`config.mk`:
```
export PLATFORM = asap7
export DESIGN_NAME = traffic_monitor
export DESIGN_NICKNAME = d
export VERILOG_FILES = /design/src/rtl/traffic_pkg.sv /design/src/rtl/light_decode.sv /design/src/rtl/traffic_monitor.sv
export SDC_FILE = /design/constraint.sdc
export NUM_CORES = 1
export LEC_CHECK = 0
export BUFFER_PORTS_ARGS = -buffer_cell BUFx4_ASAP7_75t_R
export CORE_MARGIN = 1.5
export CORE_UTILIZATION = 30
export CORNER = WC
export CTS_BUF_LIST = BUFx4_ASAP7_75t_R BUFx8_ASAP7_75t_R
export DETAILED_ROUTE_END_ITERATION = 12
export SLEW_MARGIN = 20
export SYNTH_ARGS = -nofsm -noshare
export SYNTH_HDL_FRONTEND = slang
export SYNTH_HIERARCHICAL = 1
export SYNTH_MINIMUM_KEEP_SIZE = 0
export SYNTH_SLANG_ARGS = --single-unit
```
`constraint.sdc`:
```
# times in ps, capacitances in fF
create_clock -name clk -period 890 [get_ports clk]
set_input_delay 178 -clock clk [delete_from_list [all_inputs] [get_ports clk]]
set_output_delay 178 -clock clk [all_outputs]
set_load 3 [all_outputs]
```
`src/rtl/traffic_pkg.sv`:
```
// Shared encodings for the traffic light monitor: light codes, direction codes,
// fault codes, monitor FSM states and the per-bus decode record.
package traffic_pkg;

  localparam int NUM_DIR = 4;

  localparam logic [2:0] L_GREEN  = 3'b001;
  localparam logic [2:0] L_YELLOW = 3'b010;
  localparam logic [2:0] L_RED    = 3'b100;

  localparam logic [1:0] DIR_N = 2'd0;
  localparam logic [1:0] DIR_S = 2'd1;
  localparam logic [1:0] DIR_E = 2'd2;
  localparam logic [1:0] DIR_W = 2'd3;

  localparam logic [2:0] F_NONE     = 3'd0;
  localparam logic [2:0] F_ENC      = 3'd1;
  localparam logic [2:0] F_CONFLICT = 3'd2;
  localparam logic [2:0] F_SEQ      = 3'd3;
  localparam logic [2:0] F_TIMING   = 3'd4;
  localparam logic [2:0] F_STALL    = 3'd5;

  localparam logic [2:0] ST_SYNC   = 3'd0;
  localparam logic [2:0] ST_GREEN  = 3'd1;
  localparam logic [2:0] ST_YELLOW = 3'd2;
  localparam logic [2:0] ST_GAP    = 3'd3;
  localparam logic [2:0] ST_FAULT  = 3'd4;

  typedef struct packed {
    logic is_green;
    logic is_yellow;
    logic is_red;
    logic illegal;
  } light_t;

  // Directions rotate N->S->E->W->N, so the successor is a 2-bit wrap.
  function automatic logic [1:0] next_dir(input logic [1:0] d);
    return d + 2'd1;
  endfunction

endpackage

```
`src/rtl/light_decode.sv`:
```
// Combinational decode of one observed 3-bit light bus into one-hot flags.
module light_decode
  import traffic_pkg::*;
(
  input  logic [2:0] bus,
  output logic       is_green,
  output logic       is_yellow,
  output logic       is_red,
  output logic       illegal
);

  assign is_green  = (bus == L_GREEN);
  assign is_yellow = (bus == L_YELLOW);
  assign is_red    = (bus == L_RED);
  assign illegal   = ~(is_green | is_yellow | is_red);

endmodule

```
`src/rtl/traffic_monitor.sv`:
```
// Observes four intersection light buses and latches the first protocol
// violation (encoding, conflict, sequence, timing, all-red stall).
module traffic_monitor
  import traffic_pkg::*;
#(
  parameter int GREEN_CYC  = 8,
  parameter int YELLOW_CYC = 4,
  parameter int ALLRED_MAX = 2
) (
  input  logic       clk,
  input  logic       rst_a,
  input  logic [2:0] n_lights,
  input  logic [2:0] s_lights,
  input  logic [2:0] e_lights,
  input  logic [2:0] w_lights,
  output logic       fault,
  output logic [2:0] fault_code,
  output logic [1:0] active_dir,
  output logic [3:0] phase_cnt,
  output logic [7:0] rotations
);

  logic [NUM_DIR-1:0][2:0] bus;
  light_t [NUM_DIR-1:0]    lt;

  assign bus = {w_lights, e_lights, s_lights, n_lights};

  for (genvar i = 0; i < NUM_DIR; i++) begin : g_dec
    light_decode u_dec (
      .bus       (bus[i]),
      .is_green  (lt[i].is_green),
      .is_yellow (lt[i].is_yellow),
      .is_red    (lt[i].is_red),
      .illegal   (lt[i].illegal)
    );
  end

  logic       enc_err, all_red, conflict, one_lit;
  logic [2:0] lit_cnt;
  logic [1:0] sole_dir;

  always_comb begin
    enc_err  = 1'b0;
    all_red  = 1'b1;
    lit_cnt  = '0;
    sole_dir = DIR_N;
    for (int i = 0; i < NUM_DIR; i++) begin
      enc_err = enc_err | lt[i].illegal;
      all_red = all_red & lt[i].is_red;
      if (lt[i].is_green | lt[i].is_yellow) begin
        lit_cnt  = lit_cnt + 3'd1;
        sole_dir = 2'(i);
      end
    end
  end

  assign conflict = (lit_cnt > 3'd1);
  assign one_lit  = (lit_cnt == 3'd1);

  logic [2:0] state, st_n, code_st, code_n;
  logic [1:0] dir_n, nxt;
  logic [3:0] cnt_n, cnt_inc;
  logic [7:0] rot_n, rot_inc, gap_cnt, gap_n, gap_inc;
  logic       timed, timed_n, go_green;
  logic       same_g, same_y, next_g, g_exit_bad, y_exit_bad;

  assign nxt        = next_dir(active_dir);
  assign same_g     = one_lit && lt[active_dir].is_green;
  assign same_y     = one_lit && lt[active_dir].is_yellow;
  assign next_g     = one_lit && lt[nxt].is_green;
  assign cnt_inc    = (phase_cnt == 4'hF) ? phase_cnt : phase_cnt + 4'd1;
  assign gap_inc    = (gap_cnt == 8'hFF) ? gap_cnt : gap_cnt + 8'd1;
  assign rot_inc    = (rotations == 8'hFF) ? rotations : rotations + 8'd1;
  // A phase first seen in SYNC has an unknown start, so its length is not judged.
  assign g_exit_bad = timed && (int'(phase_cnt) != GREEN_CYC);
  assign y_exit_bad = timed && (int'(phase_cnt) != YELLOW_CYC);

  always_comb begin
    st_n     = state;
    dir_n    = active_dir;
    cnt_n    = phase_cnt;
    rot_n    = rotations;
    timed_n  = timed;
    gap_n    = gap_cnt;
    code_st  = F_NONE;
    go_green = 1'b0;
    case (state)
      ST_SYNC: begin
        if (one_lit) begin
          dir_n   = sole_dir;
          cnt_n   = 4'd1;
          timed_n = 1'b0;
          st_n    = lt[sole_dir].is_green ? ST_GREEN : ST_YELLOW;
        end
      end
      ST_GREEN: begin
        if (same_g) begin
          cnt_n = cnt_inc;
          if (timed && int'(cnt_inc) > GREEN_CYC) code_st = F_TIMING;
        end else if (same_y) begin
          st_n    = ST_YELLOW;
          cnt_n   = 4'd1;
          timed_n = 1'b1;
          if (g_exit_bad) code_st = F_TIMING;
        end else begin
          code_st = F_SEQ;
        end
      end
      ST_YELLOW: begin
        if (same_y) begin
          cnt_n = cnt_inc;
          if (timed && int'(cnt_inc) > YELLOW_CYC) code_st = F_TIMING;
        end else if (all_red) begin
          st_n  = ST_GAP;
          cnt_n = 4'd0;
          gap_n = 8'd1;
          if (y_exit_bad) code_st = F_TIMING;
        end else if (next_g) begin
          go_green = 1'b1;
          if (y_exit_bad) code_st = F_TIMING;
        end else begin
          code_st = F_SEQ;
        end
      end
      ST_GAP: begin
        if (all_red) begin
          gap_n = gap_inc;
          if (int'(gap_inc) > ALLRED_MAX) code_st = F_STALL;
        end else if (next_g) begin
          go_green = 1'b1;
        end else begin
          code_st = F_SEQ;
        end
      end
      default: ;
    endcase
    if (go_green) begin
      st_n    = ST_GREEN;
      dir_n   = nxt;
      cnt_n   = 4'd1;
      timed_n = 1'b1;
      if (active_dir == DIR_W) rot_n = rot_inc;
    end
    code_n = enc_err ? F_ENC : (conflict ? F_CONFLICT : code_st);
  end

  // On a fault only the flag and code move; the tracking registers keep the
  // values they held before the offending sample.
  always_ff @(posedge clk or negedge rst_a) begin
    if (!rst_a) begin
      state      <= ST_SYNC;
      fault      <= 1'b0;
      fault_code <= F_NONE;
      active_dir <= DIR_N;
      phase_cnt  <= '0;
      rotations  <= '0;
      timed      <= 1'b0;
      gap_cnt    <= '0;
    end else if (state != ST_FAULT) begin
      if (code_n != F_NONE) begin
        state      <= ST_FAULT;
        fault      <= 1'b1;
        fault_code <= code_n;
      end else begin
        state      <= st_n;
        active_dir <= dir_n;
        phase_cnt  <= cnt_n;
        rotations  <= rot_n;
        timed      <= timed_n;
        gap_cnt    <= gap_n;
      end
    end
  end

endmodule

```
# ---- Word-level counts from Yosys, hierarchy flattened
# Cells that the tools add are included.
dict set report totals {
  output_inout_bits 18
  reg_bits 30
  wordCells 162
  inputBits 14
}
dict set report op_classes {
  reduce_logical 22
  n_lt_le_gt_ge 7
  n_eq_ne 36
  n_mux 62
  bitwise_logic 20
  n_addsub 7
}
# cell n
set op_table {}
lappend op_table {{$mux 3} 23}
lappend op_table {{$mux 4} 10}
lappend op_table {{$ne 4x4->1 const B} 9}
lappend op_table {{$mux 8} 4}
lappend op_table {{$bmux 4 s2} 3}
lappend op_table {{$eq 3x1->1 const B} 6}
lappend op_table {{$eq 3x2->1 const B} 6}
lappend op_table {{$pmux 3 s3} 2}
lappend op_table {{$reduce_and 6->1} 3}
lappend op_table {{$add 8x1->8 const B} 2}
lappend op_table {{$eq 8x8->1 const B} 2}
lappend op_table {{$pmux 8 s2} 1}
lappend op_table {{$mux 2} 7}
lappend op_table {{$eq 3x3->1 const B} 4}
lappend op_table {{$ne 3x3->1 const B} 4}
lappend op_table {{$pmux 4 s3} 1}
lappend op_table {{$or 1x1->1} 11}
lappend op_table {{$lt 2x3->1 const B} 3}
lappend op_table {{$mux 1} 9}
lappend op_table {{$gt 8x2->1 const B} 1}
lappend op_table {{$logic_and 1x1->1} 7}
lappend op_table {{$reduce_and 7->1} 1}
lappend op_table {{$add 3x1->3 const B} 2}
lappend op_table {{$ne 2x2->1 const B} 3}
lappend op_table {{19 further kinds} 30}

# ---- Depth between registers and ports, before layout
# Gate-level depths: netlist of run 1.
dict set report depth {
  depth_word 20
  depth_mapped 13
  ltp_nobuf 10
}

# ---- By module
# Netlist of run 1, hierarchy kept.
# mod area_per_inst_um2 seq_area_each_um2 cells_per_inst n_inst
set by_module_without_submodules {}
lappend by_module_without_submodules {traffic_monitor 32.149 11.372 239 1}
lappend by_module_without_submodules {light_decode 0.773 0.000 9 4}

# ---- Worst setup path after synthesis of run 1
# No wires, ideal clock.
dict set report synth_timing {
  kind {in2reg}
  start {input e_lights[2]}
  end {register fault_code[1]}
  n_path_buf 2
  path_slack_ps 144.1
  required_ps 857.0
  cell_stages 12
  setup_time_ps 33.0
  arrival_ps 713.0
  cell_sequence {INVx1 > AND3x1 > OR4x1 > AOI21x1 > AOI22x1 > OA211x2 > AO221x1 > OR3x2 > BUFx6f > OAI21x1 > AO32x1 > BUFx3}
}
# item line_no
set synth_rtl {}
lappend synth_rtl {{from (decl)} traffic_monitor.sv:14} ;# input logic [2:0] e_lights,
lappend synth_rtl {{to (signal assigned)} traffic_monitor.sv:163} ;# fault_code <= code_n;
lappend synth_rtl {{to (decl)} traffic_monitor.sv:17} ;# output logic [2:0] fault_code,

==> flow_metrics.py, run 1 <==
metrics = {
    "global_routing": {
        "grt_max_degree": 31,
        "grt_overflow": 0,
        "grt_pass1_vias": 2502,
        "grt_pass1_wl_mm": 1.16,
        "grt_usage": 0.0444,
    },
    "routing": {
        "wire_per_inst_um": 1.69,
        "wl_m2_um": 291,
        "drc_errors": 0,
        "via_per_inst": 6.50,
        "wl_m4_um": 49,
        "drt_iter0_markers": 63,
        "totalWireLength_um": 700,
        "wl_m3_um": 343,
        "first_pass_iters": 3,
        "ant_nets": 0,
        "vias": 2685,
    },
    "min_path": {
        "hp-class": "reg -> reg",
    },
    "timing": {
        "skew_ps": 5.35,
        "min_period_ps": 775,
        "finalHoldViolCount": 0,
        "fmaxAchievable_mhz": 1290,
        "setup_violations": 0,
        "slew_headroom": 0.567,
        "fin_setup_tns_ps": 0,
        "fin_crit_sh": 0.871,
        "max_slew.worst_pin.slew_ps": 138,
        "rsz0062_at_grt": "no",
        "final_max_slew_viol_count": 0,
    },
    "finish": {
        "fill_cells": 567,
        "multi_input_area_um2": 20.8,
        "diodes": 0,
        "fin_nets": 348,
        "area_delta_synth_final_pct": 19.1,
        "instances_no_fill": 413,
        "register_area_um2": 11.4,
        "drive_gt1_frac": 0.304,
    },
    "worst_setup_path": {
        "crit_path_end_kind": "register",
        "crit_type": "in -> reg",
        "cp-start-kind": "input port",
        "critPathMaxFanout": 20,
        "crit_required_ps": 958,
        "cp_data_arrival_time_ps": 843,
    },
    "clock_network": {
        "cts_setup_buffers": 0,
        "cts-root-buf": "BUFx4",
        "cts.sinks": 30,
        "cts_buffers": 5,
        "postCtsHoldBufs": 0,
        "cts_resized": 0,
        "cts_tree": "built",
        "clockBufferDepth": 2,
        "htree_levels": 2,
        "clock_latency_ps": 77,
        "clkTransAtPathRegs_ps": 31,
    },
    "yosys": {
        "synth-async-reset-ratio": 1.00,
        "ys_seq_area_frac": 0.323,
        "synth_warnings": 36,
        "synthCells": 275,
        "syn_area_um2": 35.2,
        "ys_ff_latch": 30,
        "netlist.area_leader.share": 0.323,
        "ys_top_cells_by_area": "DFFASRHQNx1 (32%), OR4x1 (6.1%), INVx1 (5.1%), NOR2x1 (5.0%), OA21x2 (4.6%)",
        "synth_cell_types": 38,
        "yosys.area.top_type": "DFFASRHQNx1",
        "synthFlopType": "DFFASRHQNx1",
        "syn_avg_cell_area_um2": 0.128,
    },
    "run_status": {
        "status": "complete, no violations",
    },
    "power": {
        "power_frac_clock": 0.409,
        "switching_share": 0.306,
        "pwr_density_cell_nw_per_um2": 1350,
        "switchingPower_uw": 17.3,
        "internal-power_uw": 38.8,
        "vdd_drop_max_mv": 0.466,
        "p_leak_nw": 492,
        "pwr-share-seq": 0.381,
        "combPwrFrac": 0.211,
    },
    "placed_design": {
        "gp_congestion": 0.520,
        "port_buffers": 31,
        "dp_cells": 405,
        "place_hpwl_um": 565,
    },
    "floorplan": {
        "die_h_um": 13.8,
        "initial_core_util": 0.310,
        "io_pins": 32,
        "die-area_um2": 191,
        "core_um2": 114,
        "row_count": 39,
        "fp.dieW_um": 13.8,
    },
    "job": {
        "cap_violations": 0,
    },
}
==> logic make-up (layout without fill, tap and decap cells) <==
kind of cell	count (synthesis)	in the layout	synth area share
other	1	30	0.00124
buffers and inverters	55	86	0.0861
AND/OR/NAND/NOR	110	110	0.305
XOR/XNOR	11	11	0.0534
flip-flops	30	30	0.323
AO/OA/AOI/OAI	68	68	0.232
==> layout make-up <==
cell class / count / share of cell area
multi-input combinational: 189 / 0.495
sequential: 30 / 0.271
timing repair buffer: 35 / 0.0823
tap: 78 / 0.0542
inverter: 43 / 0.0455
tie: 30 / 0.0313
clock buffer: 7 / 0.0188
clock inverter: 1 / 0.00139
==> flip-flops by register name, indices dropped and copies added (netlist names) <==
name,count
timed,1
fault_code,3
fault,1
rotations,8
phase_cnt,4
gap_cnt,8
state,3
active_dir,2
==> power by group through the flow <==
stage                     Combinational (mW)  Clock (mW)  Sequential (mW)
after global routing                  0.0127      0.0244           0.0216
final                                 0.0119      0.0232           0.0216
after detailed placement              0.0119           0           0.0222
after CTS                             0.0120      0.0235           0.0216
after global placement                0.0118           0           0.0222
after floorplan                      0.00897           0           0.0221
==> critical path, cell delays in order <==
cell and delay, ps:
BUFx4 33, INVx1 16, AND3x1 40, OR4x1 83, AOI21x1 42, AO22x1 85
AOI21x1 41, AO221x1 57, OR3x2 103, BUFx2 64, OR5x1 67, OA21x2 30
==> metrics by stage <==
step           setup WS [ps]  cell area, um2  hold slack, ps   util  power (mW)
2_1_floorplan            144            36.5            77.8      -      0.0311
3_3_place_gp            43.1            41.1            80.7  0.362      0.0340
3_5_place_dp            35.1            41.1            81.3  0.362      0.0341
4_1_cts                  117            42.0            82.0  0.369      0.0571
5_1_grt                 91.5            42.0            86.4  0.369      0.0587
6_report                 115            42.0            81.5  0.369      0.0567
==> cells in the final DEF (no fill, tap or decap), types with 13 or more instances in the layout <==
cell,synthesis,layout
AND3x1,15,15
AO21x1,13,13
BUFx4,0,37
DFFASRHQNx1,30,30
INVx1,41,41
NOR2x1,20,20
OA21x2,16,16
OR2x2,14,14
OR4x1,21,21
TIEHIx1,1,30
==> synth_stat cells (2+ instances only) <==
cell,instances
AND2x2,6
BUFx6f,2
DFFASRHQNx1,30
OAI22x1,3
XNOR2x1,8
NOR3x1,5
AOI22x1,6
AO221x1,4
BUFx3,4
NAND2x1,9
OR5x1,3
AND3x1,15
OR3x1,9
AND4x1,4
XNOR2x2,3
INVx2,2
AO211x2,2
AO22x1,2
AOI21x1,4
OR4x1,21
AO21x1,13
OAI21x1,2
OA211x2,7
OA31x2,2
NOR2x1,20
OA21x2,16
INVx1,41
AO32x1,2
AO21x2,4
BUFx2,5
OR2x2,14
==> worst paths after layout <==
check                                     startpoint                endpoint  slack [ps]  depth (start not counted)
worst max-delay path                     e_lights[0]       timed$_DFFE_PN0P_         115                         12
worst min-delay path               fault$_DFFE_PN0P_       fault$_DFFE_PN0P_          82                          1
worst max register to register  state[2]$_DFFE_PN0P_  gap_cnt[1]$_DFFE_PN0P_         227                          9
worst min register to register     fault$_DFFE_PN0P_       fault$_DFFE_PN0P_          82                          1
max in group asynchronous                      rst_a       timed$_DFFE_PN0P_         738                          1
min in group asynchronous                      rst_a  gap_cnt[6]$_DFFE_PN0P_         116                          1
==> metal layers <==
layer	vias up	global-route usage	share of wire
M7	-	0	0
M6	0	0	0
M5	0	0.00943	0.021
M4	19	0.0149	0.070
M3	109	0.0876	0.49
M2	1521	0.104	0.42
M1	1036	-	-
(Power assumes the default switching activity.)
==> run 2: changes to the inputs <==
Settings changed: SLEW_MARGIN 20 to not set, SYNTH_HIERARCHICAL 1 to not set, SYNTH_MINIMUM_KEEP_SIZE 0 to not set.
==> run 2 against run 1 <==
- clock power is 3% lower
- hold slack better by 1.8 ps
- area after synthesis is 0.87% higher
- critical path type unchanged
- largest cell class unchanged
- critical endpoint is now rotations[6]$_DFFE_PN0P_
==> flow_metrics.py, run 2 <==
metrics = {
    "run_status": {
        "status": "complete, no violations",
    },
    "global_routing": {
        "grt_overflow": 0,
        "grt_pass1_vias": 2508,
        "grt_pass1_wl_mm": 1.19,
        "grt_max_degree": 31,
        "grt_usage": 0.0462,
    },
    "yosys": {
        "ys_ff_latch": 30,
        "ys_seq_area_frac": 0.320,
        "synthXorXnorAreaFrac": 0.0615,
        "synth_cell_types": 41,
        "synth-async-reset-ratio": 1.00,
        "synthFlopType": "DFFASRHQNx1",
        "netlist.area_leader.share": 0.320,
        "netlist_top_cells_count": "INVx1 (37), DFFASRHQNx1 (30), OR4x1 (20), OR3x1 (18), NAND2x1 (17)",
        "synth_warnings": 1,
        "yosys.area.top_type": "DFFASRHQNx1",
        "syn_area_um2": 35.5,
        "synth-compound-area-share": 0.242,
        "synth_comb_area_leader": "simple AND/OR/NAND/NOR gates",
        "syn_avg_cell_area_um2": 0.129,
        "synthAdderAreaFrac": 0.00369,
        "yosys.cell_count.top_type": "INVx1",
        "synthCells": 276,
        "synth-simple-area-share": 0.282,
        "ys_top_cells_by_area": "DFFASRHQNx1 (32%), OR4x1 (5.7%), INVx1 (4.6%), OR3x1 (4.4%), NAND2x1 (4.2%)",
    },
    "worst_setup_path": {
        "crit_required_ps": 938,
        "cp_data_arrival_time_ps": 765,
        "crit_path_end_kind": "register",
        "rrSetupSlack_ps": 185,
        "critPathSlowestCell": "NAND2x2",
        "cp-start-kind": "input port",
        "crit_buf_inv": 1,
        "crit_family": "compound AO/OA/AOI/OAI gates",
        "critPathMaxFanout": 24,
        "cp_common_cell": "OA211x2",
        "crit_type": "in -> reg",
        "reg2reg_depth": 9,
        "slowest_delay_ps": 78,
        "reg2reg_from": "active_dir[1]$_DFFE_PN0P_",
        "r2r_end": "rotations[6]$_DFFE_PN0P_",
        "worstPathCellList": "BUFx4 -> XOR2x2 -> OA211x2 -> OA211x2 -> OA22x2 -> OA33x2 -> OA211x2 -> NAND2x2 -> OR5x1 -> XNOR2x1",
    },
    "floorplan": {
        "die-area_um2": 193,
        "fp.dieW_um": 13.9,
        "io_pins": 32,
        "core_um2": 114,
        "row_count": 39,
        "initial_core_util": 0.311,
        "die_h_um": 13.9,
    },
    "routing": {
        "ant_nets": 0,
        "first_pass_iters": 3,
        "via_per_inst": 6.83,
        "drc_errors": 0,
        "wl_m3_um": 376,
        "drt_iter0_markers": 76,
        "vias": 2792,
        "wl_m2_um": 288,
        "wl_m4_um": 52,
        "wire_per_inst_um": 1.84,
        "totalWireLength_um": 752,
    },
    "clock_network": {
        "clkTransAtPathRegs_ps": 32,
        "cts-root-buf": "BUFx4",
        "cts.sinks": 30,
        "postCtsHoldBufs": 0,
        "clockBufferDepth": 2,
        "clock_latency_ps": 79,
        "htree_levels": 2,
        "cts_tree": "built",
        "cts_resized": 0,
        "cts_buffers": 5,
        "cts_setup_buffers": 0,
    },
    "timing": {
        "finalHoldViolCount": 0,
        "slew_headroom": 0.523,
        "fin_setup_tns_ps": 0,
        "min_period_ps": 718,
        "final_max_slew_viol_count": 0,
        "setup_violations": 0,
        "fin_crit_sh": 0.807,
        "max_slew.worst_pin.slew_ps": 153,
        "rsz0062_at_grt": "no",
        "fmaxAchievable_mhz": 1390,
        "skew_ps": 5.71,
    },
    "finish": {
        "final_cell_mix": "INVx1 (37), BUFx4 (36), DFFASRHQNx1 (30), TIEHIx1 (30), OR4x1 (20)",
        "reg_top3": "gap_cnt: 8 flops, rotations: 8 flops, phase_cnt: 4 flops",
        "area_delta_synth_final_pct": 17.3,
        "mostFrequentLayoutCell": "INVx1",
        "diodes": 0,
        "fin_nets": 344,
        "drive_gt1_frac": 0.293,
    },
    "min_path": {
        "min_to": "fault$_DFFE_PN0P_",
        "min_from": "fault$_DFFE_PN0P_",
        "hold_depth": 1,
        "hp-class": "reg -> reg",
    },
    "job": {
        "cap_violations": 0,
    },
    "power": {
        "pwr_density_cell_nw_per_um2": 1530,
        "p_leak_nw": 475,
        "total_power_uw": 64.0,
        "vdd_drop_max_mv": 0.554,
    },
    "placed_design": {
        "port_buffers": 31,
        "place_hpwl_um": 589,
        "gp_congestion": 0.556,
    },
}
-- run 2: cell count changes after synthesis, moves of 5 or more --
cell / previous run / this run
NOR3x1: 5 / 0
OAI21x1: 2 / 9
NAND2x1: 9 / 17
NOR2x1: 20 / 10
OR3x1: 9 / 18
AND3x1: 15 / 7
-- run 2: worst max path at each step --
stage	start	end	slack, ps	cells after the start
2_1_floorplan	n_lights[0]	rotations[5]$_DFFE_PN0P_	186	11
3_3_place_gp	w_lights[1]	rotations[3]$_DFFE_PN0P_	97	10
3_5_place_dp	w_lights[0]	rotations[3]$_DFFE_PN0P_	91	10
4_1_cts	w_lights[0]	rotations[3]$_DFFE_PN0P_	177	10
5_1_grt	w_lights[1]	rotations[6]$_DFFE_PN0P_	164	10
6_report	w_lights[0]	rotations[6]$_DFFE_PN0P_	172	10
-- run 2: cell families after synthesis --
group / count (synthesis)
buf+inv: 53
flops: 30
simple gates: 106
fa+ha+maj: 1
other cells: 1
compound gates: 72
xor+xnor: 13
-- run 2: power breakdown --
part           switching [mW]  internal (mW)
Combinational         0.00865        0.00687
Clock                  0.0111         0.0115
Sequential           0.000528         0.0248
Total                  0.0203         0.0432
-- run 2: worst register-to-register path, delay by kind of cell, from the launching register on --
family,cells,stage delay [ps]
AO/OA/AOI/OAI,3,166
XOR/XNOR,1,35
flip-flops,1,144
AND/OR/NAND/NOR,5,332
-- run 2: final cells by class --
class / instances / area, um2
Sequential cell: 30 / 11.4
Clock inverter: 2 / 0.146
Fill cell: 592 / 72.6
Inverter: 40 / 1.79
Timing Repair Buffer: 31 / 3.16
Multi-Input combinational cell: 192 / 21.0
Tie cell: 30 / 1.31
Tap cell: 78 / 2.27
Clock buffer: 6 / 0.685
-- run 2: through the flow --
stage | utilization | setup slack (ps) | cells | cell area (um2) | hold WS, ps
floorplan | - | 186 | 305 | 36.8 | 78.2
global placement | 0.358 | 97.0 | 401 | 40.9 | 80.9
detailed placement | 0.358 | 91.0 | 401 | 40.9 | 82.0
CTS | 0.365 | 177 | 409 | 41.7 | 82.5
global route | 0.365 | 164 | 409 | 41.7 | 84.5
finish | 0.365 | 172 | 409 | 41.7 | 83.4
-- run 2: routing by layer --
metal  share of wire  global-route usage
M5             0.047              0.0159
M2              0.38               0.105
M3              0.50              0.0918
M6                 0                   0
M4             0.069              0.0120
M7                 0                   0
